### config.mk
export PLATFORM = asap7
export DESIGN_NAME = virtual_input_ctrl
export DESIGN_NICKNAME = d
export VERILOG_FILES = /design/src/rtl/virtual_input_ctrl.sv
export SDC_FILE = /design/constraint.sdc
export NUM_CORES = 1
export LEC_CHECK = 0
export BUFFER_PORTS_ARGS = -buffer_cell BUFx2_ASAP7_75t_R
export CORE_MARGIN = 0.5
export CORE_UTILIZATION = 40
export CORNER = TC
export DETAILED_ROUTE_END_ITERATION = 7
export HOLD_SLACK_MARGIN = 3.0
export PLACE_DENSITY = 0.69
export SLEW_MARGIN = 15
export SYNTH_ARGS = -nofsm -noshare
export SYNTH_HDL_FRONTEND = slang
export SYNTH_SLANG_ARGS = --single-unit
export TNS_END_PERCENT = 10
### constraint.sdc
# times in ps, capacitances in fF
create_clock -name clk -period 460 [get_ports clk]
set_clock_uncertainty 10 [all_clocks]
set_input_delay 69 -clock clk [delete_from_list [all_inputs] [get_ports clk]]
set_output_delay 69 -clock clk [all_outputs]
set_load 5 [all_outputs]
### src/rtl/virtual_input_ctrl.sv
// virtual_input_ctrl
//   Drives a bank of virtual push-buttons and slide switches from a simple
//   asynchronous command port. A rising edge on control issues one command
//   that acts on the channel selected by number, using opcode op.
//
// Ports
//   clk, reset           : system clock, asynchronous active-high reset
//   control              : async command strobe (rising edge = command)
//   number [IDX_W-1:0]   : channel index (buttons first, then switches)
//   op [1:0]             : 00 toggle, 01 set-to-value, 10 pulse, 11 clear-all
//   value                : data bit for set-to-value; also mirrored on led_control
//   buttons              : active-low virtual buttons (1 = released)
//   switches             : active-high virtual switches (1 = on)
//   led_control          : synchronized copy of value
//   busy                 : high while a pulse press is in progress
//   err                  : one-cycle pulse on a rejected command
module virtual_input_ctrl #(
  parameter int unsigned NUM_BUTTONS  = 4,
  parameter int unsigned NUM_SWITCHES = 18,
  parameter int unsigned IDX_W        = 5,
  parameter int unsigned PULSE_CYCLES = 5000000,
  parameter int unsigned SYNC_STAGES  = 2
) (
  input  logic                    clk,
  input  logic                    reset,
  input  logic                    control,
  input  logic [IDX_W-1:0]        number,
  input  logic [1:0]              op,
  input  logic                    value,
  output logic [NUM_BUTTONS-1:0]  buttons,
  output logic [NUM_SWITCHES-1:0] switches,
  output logic                    led_control,
  output logic                    busy,
  output logic                    err
);

  localparam int unsigned NUM_CH = NUM_BUTTONS + NUM_SWITCHES;
  localparam int unsigned CNT_W  = (PULSE_CYCLES > 1) ? $clog2(PULSE_CYCLES) : 1;
  localparam logic [CNT_W-1:0] CNT_LAST = CNT_W'(PULSE_CYCLES - 1);

  localparam logic [1:0] OP_TOGGLE = 2'b00;
  localparam logic [1:0] OP_SET    = 2'b01;
  localparam logic [1:0] OP_PULSE  = 2'b10;
  localparam logic [1:0] OP_CLEAR  = 2'b11;

  typedef enum logic {
    IDLE  = 1'b0,
    PRESS = 1'b1
  } state_t;

  state_t                  state_q, state_d;
  logic [SYNC_STAGES-1:0]  ctrl_sync_q, ctrl_sync_d;
  logic [SYNC_STAGES-1:0]  val_sync_q, val_sync_d;
  logic [SYNC_STAGES-1:0]  vld_sync_q, vld_sync_d;
  logic                    ctrl_prev_q, ctrl_prev_d;
  logic                    armed_q, armed_d;
  logic [CNT_W-1:0]        cnt_q, cnt_d;
  logic [NUM_BUTTONS-1:0]  buttons_q, buttons_d;
  logic [NUM_BUTTONS-1:0]  press_mask_q, press_mask_d;
  logic [NUM_SWITCHES-1:0] switches_q, switches_d;
  logic                    busy_q, busy_d;
  logic                    err_q, err_d;

  logic                    ctrl_s;
  logic                    val_s;
  logic                    vld_s;
  logic                    cmd_fire;
  logic [31:0]             num_ext;
  logic                    num_valid;
  logic                    num_is_btn;
  logic [NUM_BUTTONS-1:0]  btn_sel;
  logic [NUM_SWITCHES-1:0] sw_sel;

  assign ctrl_s = ctrl_sync_q[SYNC_STAGES-1];
  assign val_s  = val_sync_q[SYNC_STAGES-1];
  assign vld_s  = vld_sync_q[SYNC_STAGES-1];

  // Rising edge of synchronized control; armed only after a genuine low has been
  // seen, so a strobe held high across reset release issues nothing.
  assign cmd_fire = armed_q & ctrl_s & ~ctrl_prev_q;

  // Channel decode: index k -> buttons[NB-1-k], index NB+j -> switches[NS-1-j]
  always_comb begin
    num_ext    = 32'(number);
    num_valid  = (num_ext < NUM_CH);
    num_is_btn = (num_ext < NUM_BUTTONS);
    btn_sel    = '0;
    sw_sel     = '0;
    for (int unsigned i = 0; i < NUM_BUTTONS; i++) begin
      btn_sel[i] = (num_ext == (NUM_BUTTONS - 1 - i));
    end
    for (int unsigned i = 0; i < NUM_SWITCHES; i++) begin
      sw_sel[i] = (num_ext == (NUM_CH - 1 - i));
    end
  end

  // Next-state and output logic
  always_comb begin
    state_d      = state_q;
    ctrl_sync_d  = {ctrl_sync_q[SYNC_STAGES-2:0], control};
    val_sync_d   = {val_sync_q[SYNC_STAGES-2:0], value};
    vld_sync_d   = {vld_sync_q[SYNC_STAGES-2:0], 1'b1};
    ctrl_prev_d  = ctrl_s;
    armed_d      = armed_q | (vld_s & ~ctrl_s);
    cnt_d        = cnt_q;
    buttons_d    = buttons_q;
    press_mask_d = press_mask_q;
    switches_d   = switches_q;
    err_d        = 1'b0;

    // Pulse timing runs independently of any rejected command
    if (state_q == PRESS) begin
      if (cnt_q == CNT_LAST) begin
        state_d      = IDLE;
        cnt_d        = '0;
        buttons_d    = buttons_q | press_mask_q;
        press_mask_d = '0;
      end else begin
        cnt_d = cnt_q + CNT_W'(1);
      end
    end

    if (cmd_fire) begin
      if (op == OP_CLEAR) begin
        state_d      = IDLE;
        cnt_d        = '0;
        buttons_d    = '1;
        switches_d   = '0;
        press_mask_d = '0;
      end else if (state_q == PRESS || !num_valid) begin
        err_d = 1'b1;
      end else begin
        unique case (op)
          OP_TOGGLE: begin
            buttons_d  = buttons_q ^ btn_sel;
            switches_d = switches_q ^ sw_sel;
          end
          OP_SET: begin
            buttons_d  = (buttons_q & ~btn_sel) | (btn_sel & {NUM_BUTTONS{val_s}});
            switches_d = (switches_q & ~sw_sel) | (sw_sel & {NUM_SWITCHES{val_s}});
          end
          OP_PULSE: begin
            if (num_is_btn) begin
              state_d      = PRESS;
              cnt_d        = '0;
              buttons_d    = buttons_q & ~btn_sel;
              press_mask_d = btn_sel;
            end else begin
              err_d = 1'b1;
            end
          end
          default: err_d = 1'b1;
        endcase
      end
    end

    busy_d = (state_d == PRESS);
  end

  // State and output registers
  always_ff @(posedge clk or posedge reset) begin
    if (reset) begin
      state_q      <= IDLE;
      ctrl_sync_q  <= '0;
      val_sync_q   <= '0;
      vld_sync_q   <= '0;
      ctrl_prev_q  <= 1'b0;
      armed_q      <= 1'b0;
      cnt_q        <= '0;
      buttons_q    <= '1;
      press_mask_q <= '0;
      switches_q   <= '0;
      busy_q       <= 1'b0;
      err_q        <= 1'b0;
    end else begin
      state_q      <= state_d;
      ctrl_sync_q  <= ctrl_sync_d;
      val_sync_q   <= val_sync_d;
      vld_sync_q   <= vld_sync_d;
      ctrl_prev_q  <= ctrl_prev_d;
      armed_q      <= armed_d;
      cnt_q        <= cnt_d;
      buttons_q    <= buttons_d;
      press_mask_q <= press_mask_d;
      switches_q   <= switches_d;
      busy_q       <= busy_d;
      err_q        <= err_d;
    end
  end

  assign buttons     = buttons_q;
  assign switches    = switches_q;
  assign led_control = val_s;
  assign busy        = busy_q;
  assign err         = err_q;

endmodule

==> metrics.cfg, run 1 <==
[status]
status = finished, final reports clean

[synthesis]
synth_top_cell_by_area = DFFASRHQNx1
ys_seq_area_share_pct = 44.7
synth_seq_cells = 59
synthCells = 360
yosys-top-cells-area = DFFASRHQNx1, NAND2x1, OR3x1
syn_area_um2 = 50.1
ys_types = 30
synth_top_area_share_pct = 44.7
synth-warning-count = 1
synth_area_per_cell_um2 = 0.139

[worst_setup_path]
r2r_slack_ps = 95
rr_startpoint = cnt_q[17]$_DFF_PP0_
timing.critical_path.buf_inv = 1
path_class = flop to flop
slowest_delay_ps = 75
start_kind = flop
path_delay_family = simple AND/OR/NAND/NOR gates
crit_path_top_delay_cell = DFFASRHQNx1
crit_top_cell = AND5x1
reg2reg_depth = 6
path_cells = AND4x1 -> AND5x1 -> AND5x1 -> AOI21x1 -> BUFx3 -> OA211x2
cp-startpoint = cnt_q[17]$_DFF_PP0_
critPathMaxFanout = 17
worst-path-stages = 6
cp_data_arrival_time_ps = 411
end_kind = flop
cp.required_ps = 506

[hold_path]
whs_path_depth = 2
worstHoldStart = value
hold_path_class = input port to flop

[pwr]
p_switching_w = 0.000127
p_int_w = 0.000228
cellPowerDensity_nw_per_um2 = 6050
power.share.switching_pct = 35.8
leakagePower_nw = 40.0
combPwrFrac_pct = 24.8
vdd_drop_max_uv = 3120
pwr-share-clk_pct = 35.2
seq_power_share_pct = 40.0

[job]
drv_cap = 0

[place]
port_buffers = 35
dp.cells = 523
dp.final_hpwl_um = 725
finalWeightedCongestion = 0.537

[cells_and_area]
final_common_cell = TIEHIx1
nets = 465
multi_input_area_um2 = 24.1
antenna_cells = 0
area_delta_synth_final_pct = 17.1
final_cell_mix = TIEHIx1, DFFASRHQNx1, INVx1
final_cells = 541
layout-drive-gt1-share_pct = 21.1
nFillCells = 614
seq_area_um2 = 22.4

[routing]
drt_iter0_markers = 115
wl_um = 995
drc = 0
wl_per_cell_um = 1.84
vias = 3790
via_per_inst = 7.01
ant_nets = 0
dr.pass1.iters = 4

[clock_network]
htree_levels = 3
cts-resized-gates = 0
cts_num_sinks = 59
cts_buffers = 9
cts_tree = done
clk_latency_ps = 62
clk_pin_slew_worst_paths_ps = 20
clk_path_buf_depth = 2
clock-root-buffer = BUFx4

[floorplan]
start_util_pct = 40.7
io_pins = 36
dieArea_um2 = 149
rows = 41
coreArea_um2 = 123
fp.dieH_um = 12.2
fp.dieW_um = 12.2

[sta]
setup_violations = 0
rsz0062_at_grt = false
setup_tns_ps = 0
fin_crit_ps = 365
slew_violations = 0
hold_viol_final = 0
post-route-period-util_pct = 79.4
fmax_mhz = 2740
maxSlewHeadroom_pct = 53.0
worst_pin_slew_ps = 150

[global_route]
grt_pass1_wl_um = 1610
track_usage_pct = 8.46
globalRouteOverflowTotal = 0
grt_pass1_vias = 3432
grt_max_degree = 33

power by group through the flow:
stage	logic [W]	registers [W]	clock network, W
finish	0.0000879	0.000142	0.000125
global route	0.0000918	0.000143	0.000132
CTS	0.0000874	0.000142	0.000127
detailed placement	0.0000871	0.000145	0
global placement	0.0000861	0.000144	0
floorplan	0.0000732	0.000143	0
what timing repair did:
item	CTS	global route
endpoints found under the hold margin	2	0
setup buffers	0	0
hold buffers	2	0
synthesized netlist by cell type:
library cell,number
AND2x2,9
AND3x1,23
AND4x1,12
AND5x1,5
AO21x1,15
AO221x1,7
AO31x2,4
AO32x1,13
AOI211x1,1
AOI21x1,6
AOI22x1,1
BUFx2,15
BUFx6f,1
DFFASRHQNx1,59
INVx1,53
NAND2x1,31
NAND3x1,3
NOR2x1,10
NOR3x1,1
OA211x2,2
OA21x2,9
OAI21x1,13
OAI22x1,5
OR2x2,10
OR3x1,27
OR4x1,16
OR5x1,2
TIEHIx1,1
XNOR2x2,4
XOR2x2,2
per-layer routing:
metal / routed length [um] / GRT usage (%) / share of wire (%)
M4: 80 / 2.20 / 8.0
M3: 495 / 16.2 / 50
M2: 389 / 20.4 / 39
M6: 0 / 0 / 0
M7: 0 / 0 / 0
M5: 30 / 2.98 / 3.0
cells by family after synthesis:
family          Yosys count  synth area share (%)
flops                    59                  44.7
buf+inv                  69                  7.11
other cells               1                0.0874
compound gates           76                  18.4
simple gates            149                  27.8
xor+xnor                  6                  1.92
final cells by class:
cell class / instances / area share (%)
Clock buffer: 14 / 2.86
Clock inverter: 2 / 0.298
Inverter: 53 / 3.98
Multi-Input combinational cell: 231 / 41.1
Sequential cell: 59 / 38.1
Tap cell: 82 / 4.08
Tie cell: 60 / 4.48
Timing Repair Buffer: 40 / 5.05
sequential cells by signal, summed over array words and instances, names as in the netlist:
register,count
busy,1
ctrl_sync_q,2
vld_sync_q,2
press_mask_q,4
ctrl_prev_q,1
val_sync_q,2
cnt_q,23
switches,18
buttons,4
armed_q,1
err,1
path summary, 6_finish.rpt:
check	endpoint
worst min-delay path	val_sync_q[0]$_DFF_PP0_
min in group asynchronous	switches[13]$_DFFE_PP0P_
worst max register to register	cnt_q[16]$_DFF_PP0_
max in group asynchronous	cnt_q[11]$_DFF_PP0_
worst min register to register	val_sync_q[1]$_DFF_PP0_
worst max-delay path	cnt_q[16]$_DFF_PP0_
metrics by stage:
step           hold WS [ps]  util [%]  power, W  setup WS (ps)  instance area (um2)
2_1_floorplan          36.6         -  0.000216            125                 52.6
3_3_place_gp           36.7      46.0  0.000231           96.1                 56.6
3_5_place_dp           37.4      46.0  0.000232           89.6                 56.6
4_1_cts                11.2      47.6  0.000357           99.8                 58.6
5_1_grt                7.89      47.6  0.000367           88.0                 58.6
6_report               13.3      47.6  0.000355           94.6                 58.6
(Power assumes the default switching activity.)
==> run 2: changes to the inputs <==
Settings changed: ABC_AREA set to 1, PLACE_DENSITY 0.69 to 0.71.
Clock period 460 ps to 330 ps, I/O delays scaled along.
==> run 2 against run 1 <==
First-iteration DRC count fell by 40%. Final area rose by 21%. Largest cell class unchanged. Synthesized cell count up 26%. Synthesized area rose by 23%. Clock power up 30%. Combinational power rose to 3.5 times the previous value. Count of clock-buffer cells in the layout fell by 4. Sequential power increased by 65%. Total power rose by 99%. Global-route usage shrank 0.52 points. Critical path depth increased by 2.
==> metrics.cfg, run 2 <==
[place]
dp.cells = 637  ; was 523
dp.final_hpwl_um = 816  ; was 725 um
port_buffers = 35  ; unchanged
finalWeightedCongestion = 0.549  ; was 0.537
place_area_um2 = 68.7  ; was 56.6 um2

[floorplan]
start_util_pct = 41.1  ; was 40.7%
fp.dieW_um = 13.4  ; was 12.2 um
rows = 45  ; was 41
coreArea_um2 = 150  ; was 123 um2
io_pins = 36  ; unchanged
fp.dieH_um = 13.4  ; was 12.2 um
dieArea_um2 = 179  ; was 149 um2

[clock_network]
holdBufCountCts = 5  ; was 2
clk_latency_ps = 63  ; was 62 ps
cts_tree = done  ; unchanged
clk_path_buf_depth = 2  ; unchanged
cts_num_sinks = 59  ; unchanged
cts-resized-gates = 0  ; unchanged
cts_buffers = 9  ; unchanged
clock-root-buffer = BUFx4  ; unchanged
cts_setup_buffers = 0  ; unchanged
htree_levels = 3  ; unchanged
clk_pin_slew_worst_paths_ps = 22  ; was 20 ps

[job]
drv_cap = 0  ; unchanged

[sta]
rsz0062_at_grt = false  ; unchanged
hold-worst-slack_ps = 9.83  ; was 13.3 ps
worst_pin_slew_ps = 140  ; was 150 ps
fmax_mhz = 3230  ; was 2740 MHz
setup_tns_ps = 0  ; unchanged
hold_viol_final = 0  ; unchanged
post-route-period-util_pct = 93.7  ; was 79.4%
setup_violations = 0  ; unchanged
maxSlewHeadroom_pct = 56.3  ; was 53.0%
fin_crit_ps = 309  ; was 365 ps
slew_violations = 0  ; unchanged

[worst_setup_path]
cp.required_ps = 365  ; was 506 ps
end_kind = flop  ; unchanged
path_class = flop to flop  ; unchanged
timing.critical_path.buf_inv = 3  ; was 1
start_kind = flop  ; unchanged
path_delay_family = simple AND/OR/NAND/NOR gates  ; unchanged
crit_path_top_delay_cell = DFFASRHQNx1  ; unchanged
slowest_delay_ps = 70  ; was 75 ps
cp_data_arrival_time_ps = 344  ; was 411 ps
critPathMaxFanout = 16  ; was 17
path_cells = INVx4 -> AND3x1 -> INVx1 -> NOR2x2 -> AO21x2 -> BUFx6f -> NOR2x1 -> AOI21x1  ; was AND4x1 -> AND5x1 -> AND5x1 -> AOI21x1 -> BUFx3 -> OA211x2

[routing]
drc = 0  ; unchanged
drt_iter0_markers = 69  ; was 115
wl_um = 1070  ; was 995 um
ant_nets = 0  ; unchanged
wl_per_cell_um = 1.62  ; was 1.84 um
dr.pass1.iters = 2  ; was 4
vias = 4083  ; was 3790
via_per_inst = 6.21  ; was 7.01

[hold_path]
hold_path_class = input port to flop  ; unchanged

[cells_and_area]
nets = 574  ; was 465
antenna_cells = 0  ; unchanged
final_cells = 658  ; was 541
regMostFlops = cnt_q  ; unchanged
largest_reg_flops = 23  ; unchanged
final_cell_mix = NOR2x1, INVx1, TIEHIx1  ; was TIEHIx1, DFFASRHQNx1, INVx1
design_area_um2 = 70.7  ; was 58.6 um2
area_delta_synth_final_pct = 15.1  ; was 17.1%
final_common_cell = NOR2x1  ; was TIEHIx1
layout-drive-gt1-share_pct = 25.4  ; was 21.1%

[pwr]
power.share.switching_pct = 43.3  ; was 35.8%
combPwrFrac_pct = 43.6  ; was 24.8%
p_int_w = 0.000400  ; was 0.000228 W
p_total_w = 0.000705  ; was 0.000355 W
pwr-share-clk_pct = 23.1  ; was 35.2%
seq_power_share_pct = 33.3  ; was 40.0%
p_switching_w = 0.000305  ; was 0.000127 W
vdd_drop_max_uv = 2530  ; was 3120 uV
cellPowerDensity_nw_per_um2 = 9960  ; was 6050 nW/um2
leakagePower_nw = 49.5  ; was 40.0 nW

[synthesis]
synth_top_cell_by_area = DFFASRHQNx1  ; unchanged
yosys-top-cells-area = DFFASRHQNx1, AOI21x1, NOR2x1  ; was DFFASRHQNx1, NAND2x1, OR3x1
synth_ff_type = DFFASRHQNx1  ; unchanged
ys_types = 31  ; was 30
synth-warning-count = 1  ; unchanged
synthArstFlopShare_pct = 100  ; unchanged
syn_area_um2 = 61.4  ; was 50.1 um2
synth_area_per_cell_um2 = 0.135  ; was 0.139 um2
ys_seq_area_share_pct = 36.4  ; was 44.7%
synth_top_area_share_pct = 36.4  ; was 44.7%
synth.top_cells.by_count = NOR2x1, INVx1, DFFASRHQNx1  ; was DFFASRHQNx1, INVx1, NAND2x1
synthCells = 454  ; was 360
synth_seq_cells = 59  ; unchanged
yosys.cell_count.top_type = NOR2x1  ; was DFFASRHQNx1

[global_route]
track_usage_pct = 7.95  ; was 8.46%
grt_max_degree = 29  ; was 33
grt_pass1_wl_um = 1820  ; was 1610 um
grt_pass1_vias = 3937  ; was 3432
globalRouteOverflowTotal = 0  ; unchanged

[status]
status = finished, final reports clean  ; unchanged

-- run 2: area by class of cell --
cell class / count / area (um2)
inverters: 67 / 3.06
tie cells: 60 / 2.62
well taps: 90 / 2.62
clock inverters: 6 / 0.583
multi-input cells: 310 / 33.9
flip-flops and latches: 59 / 22.4
clock buffers: 10 / 1.12
repair buffers: 56 / 4.49
fillers: 808 / 78.8
-- run 2: through the flow --
step                util [%]  setup slack, ps
floorplan                  -             22.9
global placement        45.9             28.8
detailed placement      45.9             21.6
CTS                     47.3             22.8
global route            47.3             11.2
finish                  47.3             20.7
-- run 2: path summary, 6_finish.rpt --
check                                    startpoint                       end  slack (ps)  depth (start not counted)
setup / recovery           ctrl_sync_q[1]$_DFF_PP0_  switches[10]$_DFFE_PP0P_          21                          8
hold / removal                                value   val_sync_q[0]$_DFF_PP0_          10                          3
setup reg to reg           ctrl_sync_q[1]$_DFF_PP0_  switches[10]$_DFFE_PP0P_          21                          8
hold reg to reg             vld_sync_q[0]$_DFF_PP0_   vld_sync_q[1]$_DFF_PP0_          36                          1
max in group asynchronous                     reset         armed_q$_DFF_PP0_         195                          4
min in group asynchronous                     reset   switches[5]$_DFFE_PP0P_          15                          3
-- run 2: kinds of logic after synthesis --
logic type	share of synthesized area (%)
other cells	0.0712
simple gates	30.5
flops	36.4
buf+inv	8.42
xor+xnor	3.13
compound gates	21.5
-- run 2: tightest hold or removal path, cell delays in order --
cell   delay, ps
BUFx2         15
BUFx2         17
BUFx2         17
-- run 2: metal layers --
metal	vias to the layer above	wire length [um]	global-route usage, %
M6	0	0	0
M4	27	61	1.76
M1	1609	-	-
M7	-	0	0
M3	158	563	16.6
M2	2289	416	17.6
M5	0	25	2.52
-- run 2: power groups by stage --
stage               Clock, W  Sequential, W  Combinational (W)
global placement           0       0.000240           0.000301
detailed placement         0       0.000240           0.000307
finish              0.000163       0.000235           0.000307
floorplan                  0       0.000239           0.000255
CTS                 0.000167       0.000235           0.000308
global route        0.000175       0.000237           0.000321
==> run 3: changes to the inputs <==
Settings changed: ABC_AREA 1 to not set, PLACE_DENSITY 0.71 to 0.72.
==> run 3 against run 2 <==
Register-to-register slack got worse by 3 ps. Critical path depth decreased by 3. Flip-flop and latch count unchanged. First-iteration DRC count decreased by 51%. Largest cell class unchanged. Wire length decreased by 7.8%. Die area decreased by 17%. Utilization increased by 2.1 points. Sequential share of layout area increased by 5.2 points. Largest power group is now sequential cells.
==> metrics.cfg, run 3 (synthesis gave the netlist of run 1 again) <==
[status]
status = finished, final reports clean  ; unchanged

[routing]
via_per_inst = 6.79  ; was 6.21
wl_um = 983  ; was 1070 um
vias = 3841  ; was 4083
drt_iter0_markers = 34  ; was 69
wl_per_cell_um = 1.74  ; was 1.62 um
drc = 0  ; unchanged
dr.pass1.iters = 4  ; was 2
ant_nets = 0  ; unchanged

[global_route]
top_usage_layer = M2  ; unchanged
globalRouteOverflowTotal = 0  ; unchanged
grt_max_degree = 31  ; was 29
track_usage_pct = 8.43  ; was 7.95%
use_m2_pct = 19.7  ; was 17.6%
grt_pass1_wl_um = 1600  ; was 1820 um
grtUsagem4_pct = 2.30  ; was 1.76%
grt_util_m3_pct = 16.5  ; was 16.6%
grt_pass1_vias = 3424  ; was 3937

[worst_setup_path]
r2r_slack_ps = 18  ; was 21 ps
critPathMaxFanout = 4  ; was 16
timing.rr.end = cnt_q[18]$_DFF_PP0_  ; was switches[10]$_DFFE_PP0P_
rr_startpoint = cnt_q[1]$_DFF_PP0_  ; was ctrl_sync_q[1]$_DFF_PP0_
reg2reg_depth = 5  ; was 8
path_class = flop to flop  ; unchanged
end_kind = flop  ; unchanged
cp-startpoint = cnt_q[1]$_DFF_PP0_  ; was ctrl_sync_q[1]$_DFF_PP0_
cp.required_ps = 367  ; was 365 ps
cp_data_arrival_time_ps = 350  ; was 344 ps
start_kind = flop  ; unchanged
critPathCapture = cnt_q[18]$_DFF_PP0_  ; was switches[10]$_DFFE_PP0P_

[cells_and_area]
nets = 490  ; was 574
final_common_cell = TIEHIx1  ; was NOR2x1
largest_reg_flops = 23  ; unchanged
area_delta_synth_final_pct = 21.5  ; was 15.1%
layout-drive-gt1-share_pct = 25.2  ; was 25.4%
final_cells = 566  ; was 658
antenna_cells = 0  ; unchanged
fin_util_pct = 49.4  ; was 47.3%
regMostFlops = cnt_q  ; unchanged
final_cell_mix = TIEHIx1, DFFASRHQNx1, INVx1  ; was NOR2x1, INVx1, TIEHIx1

[place]
dp_slack_ps = 15.5  ; was 21.6 ps
finalWeightedCongestion = 0.546  ; was 0.549
port_buffers = 35  ; unchanged
dp.final_hpwl_um = 758  ; was 816 um
dp.cells = 545  ; was 637

[pwr]
cellPowerDensity_nw_per_um2 = 8250  ; was 9960 nW/um2
pwr-share-clk_pct = 33.2  ; was 23.1%
seq_power_share_pct = 38.2  ; was 33.3%
p_total_w = 0.000502  ; was 0.000705 W
p_int_w = 0.000323  ; was 0.000400 W
vdd_drop_max_uv = 4830  ; was 2530 uV
power.share.switching_pct = 35.7  ; was 43.3%
leakagePower_nw = 43.5  ; was 49.5 nW
combPwrFrac_pct = 28.7  ; was 43.6%
p_switching_w = 0.000179  ; was 0.000305 W

[clock_network]
clk_latency_ps = 62  ; was 63 ps
cts_tree = done  ; unchanged
clk_path_buf_depth = 2  ; unchanged
htree_levels = 3  ; unchanged
cts_buffers = 9  ; unchanged
clock-root-buffer = BUFx4  ; unchanged
clk_pin_slew_worst_paths_ps = 20  ; was 22 ps
cts-resized-gates = 0  ; unchanged
cts_num_sinks = 59  ; unchanged

[sta]
fmax_mhz = 3200  ; was 3230 MHz
post-route-period-util_pct = 94.7  ; was 93.7%
maxSlewHeadroom_pct = 54.0  ; was 56.3%
setup_violations = 0  ; unchanged
fin_ws_ps = 17.6  ; was 20.7 ps
fin_crit_ps = 312  ; was 309 ps
setup_tns_ps = 0  ; unchanged
hold_viol_final = 0  ; unchanged
worst_pin_slew_ps = 147  ; was 140 ps
slew_violations = 0  ; unchanged
rsz0062_at_grt = false  ; unchanged

[hold_path]
hold_path_class = input port to flop  ; unchanged
whs_path_depth = 3  ; unchanged

[job]
drv_cap = 0  ; unchanged

[floorplan]
dieArea_um2 = 149  ; was 179 um2
io_pins = 36  ; unchanged
coreArea_um2 = 123  ; was 150 um2
rows = 41  ; was 45
fp.dieH_um = 12.2  ; was 13.4 um
start_util_pct = 40.7  ; was 41.1%
fp.dieW_um = 12.2  ; was 13.4 um

-- run 3: changes by cell type in the layout (fill, tap and decap cells not counted), sizes merged, moves of 11 or more --
cell	delta
AND4	+12
AO32	+13
OR4	+16
NAND3	-11
OAI21	-21
NOR2	-69
OR3	+22
AOI21	-47
INV	-17
BUF	+12
OA21	-13
-- run 3: through the flow --
step | area, um2 | hold WS [ps]
6_report | 60.8 | 10.2
5_1_grt | 60.8 | 4.80
3_5_place_dp | 58.7 | 37.3
3_3_place_gp | 58.7 | 36.9
4_1_cts | 60.7 | 4.29
2_1_floorplan | 52.6 | 29.1
-- run 3: area by class of cell --
type / instances / area (um2)
inverters: 53 / 2.33
fillers: 621 / 62.3
tie cells: 60 / 2.62
clock buffers: 13 / 1.55
flip-flops and latches: 59 / 22.4
multi-input cells: 231 / 24.1
well taps: 82 / 2.39
clock inverters: 3 / 0.233
repair buffers: 65 / 5.22
-- run 3: critical path: stages, from the launching register on --
cell and delay, ps:
DFFASRHQNx1 74, OR5x1 57, OR4x1 45, OR4x1 53, XOR2x2 39, AND2x2 19
-- run 3: power groups by stage --
stage | registers (W) | clock network (W) | logic (W)
6_report | 0.000192 | 0.000166 | 0.000144
4_1_cts | 0.000192 | 0.000169 | 0.000143
5_1_grt | 0.000193 | 0.000178 | 0.000150
2_1_floorplan | 0.000199 | 0 | 0.000102
3_5_place_dp | 0.000196 | 0 | 0.000142
3_3_place_gp | 0.000195 | 0 | 0.000141
-- run 3: how the worst min path moves through the flow --
| stage | start | end |
|---|---|---|
| global placement | vld_sync_q[0]$_DFF_PP0_ | vld_sync_q[1]$_DFF_PP0_ |
| floorplan | control | ctrl_sync_q[0]$_DFF_PP0_ |
| detailed placement | val_sync_q[0]$_DFF_PP0_ | val_sync_q[1]$_DFF_PP0_ |
| global route | value | val_sync_q[0]$_DFF_PP0_ |
| finish | value | val_sync_q[0]$_DFF_PP0_ |
| CTS | reset | switches[7]$_DFFE_PP0P_ |
-- run 3: what timing repair did --
| action | CTS | global route |
|---|---|---|
| hold buffers | 4 | 1 |
| hold endpoints to repair | 2 | 2 |
| setup buffers | 0 | 0 |
-- run 3: metal layers --
metal / wire (um) / up-vias
M4: 78 / 36
M2: 384 / 2145
M7: 0 / -
M1: - / 1451
M6: 0 / 0
M5: 30 / 0
M3: 489 / 209
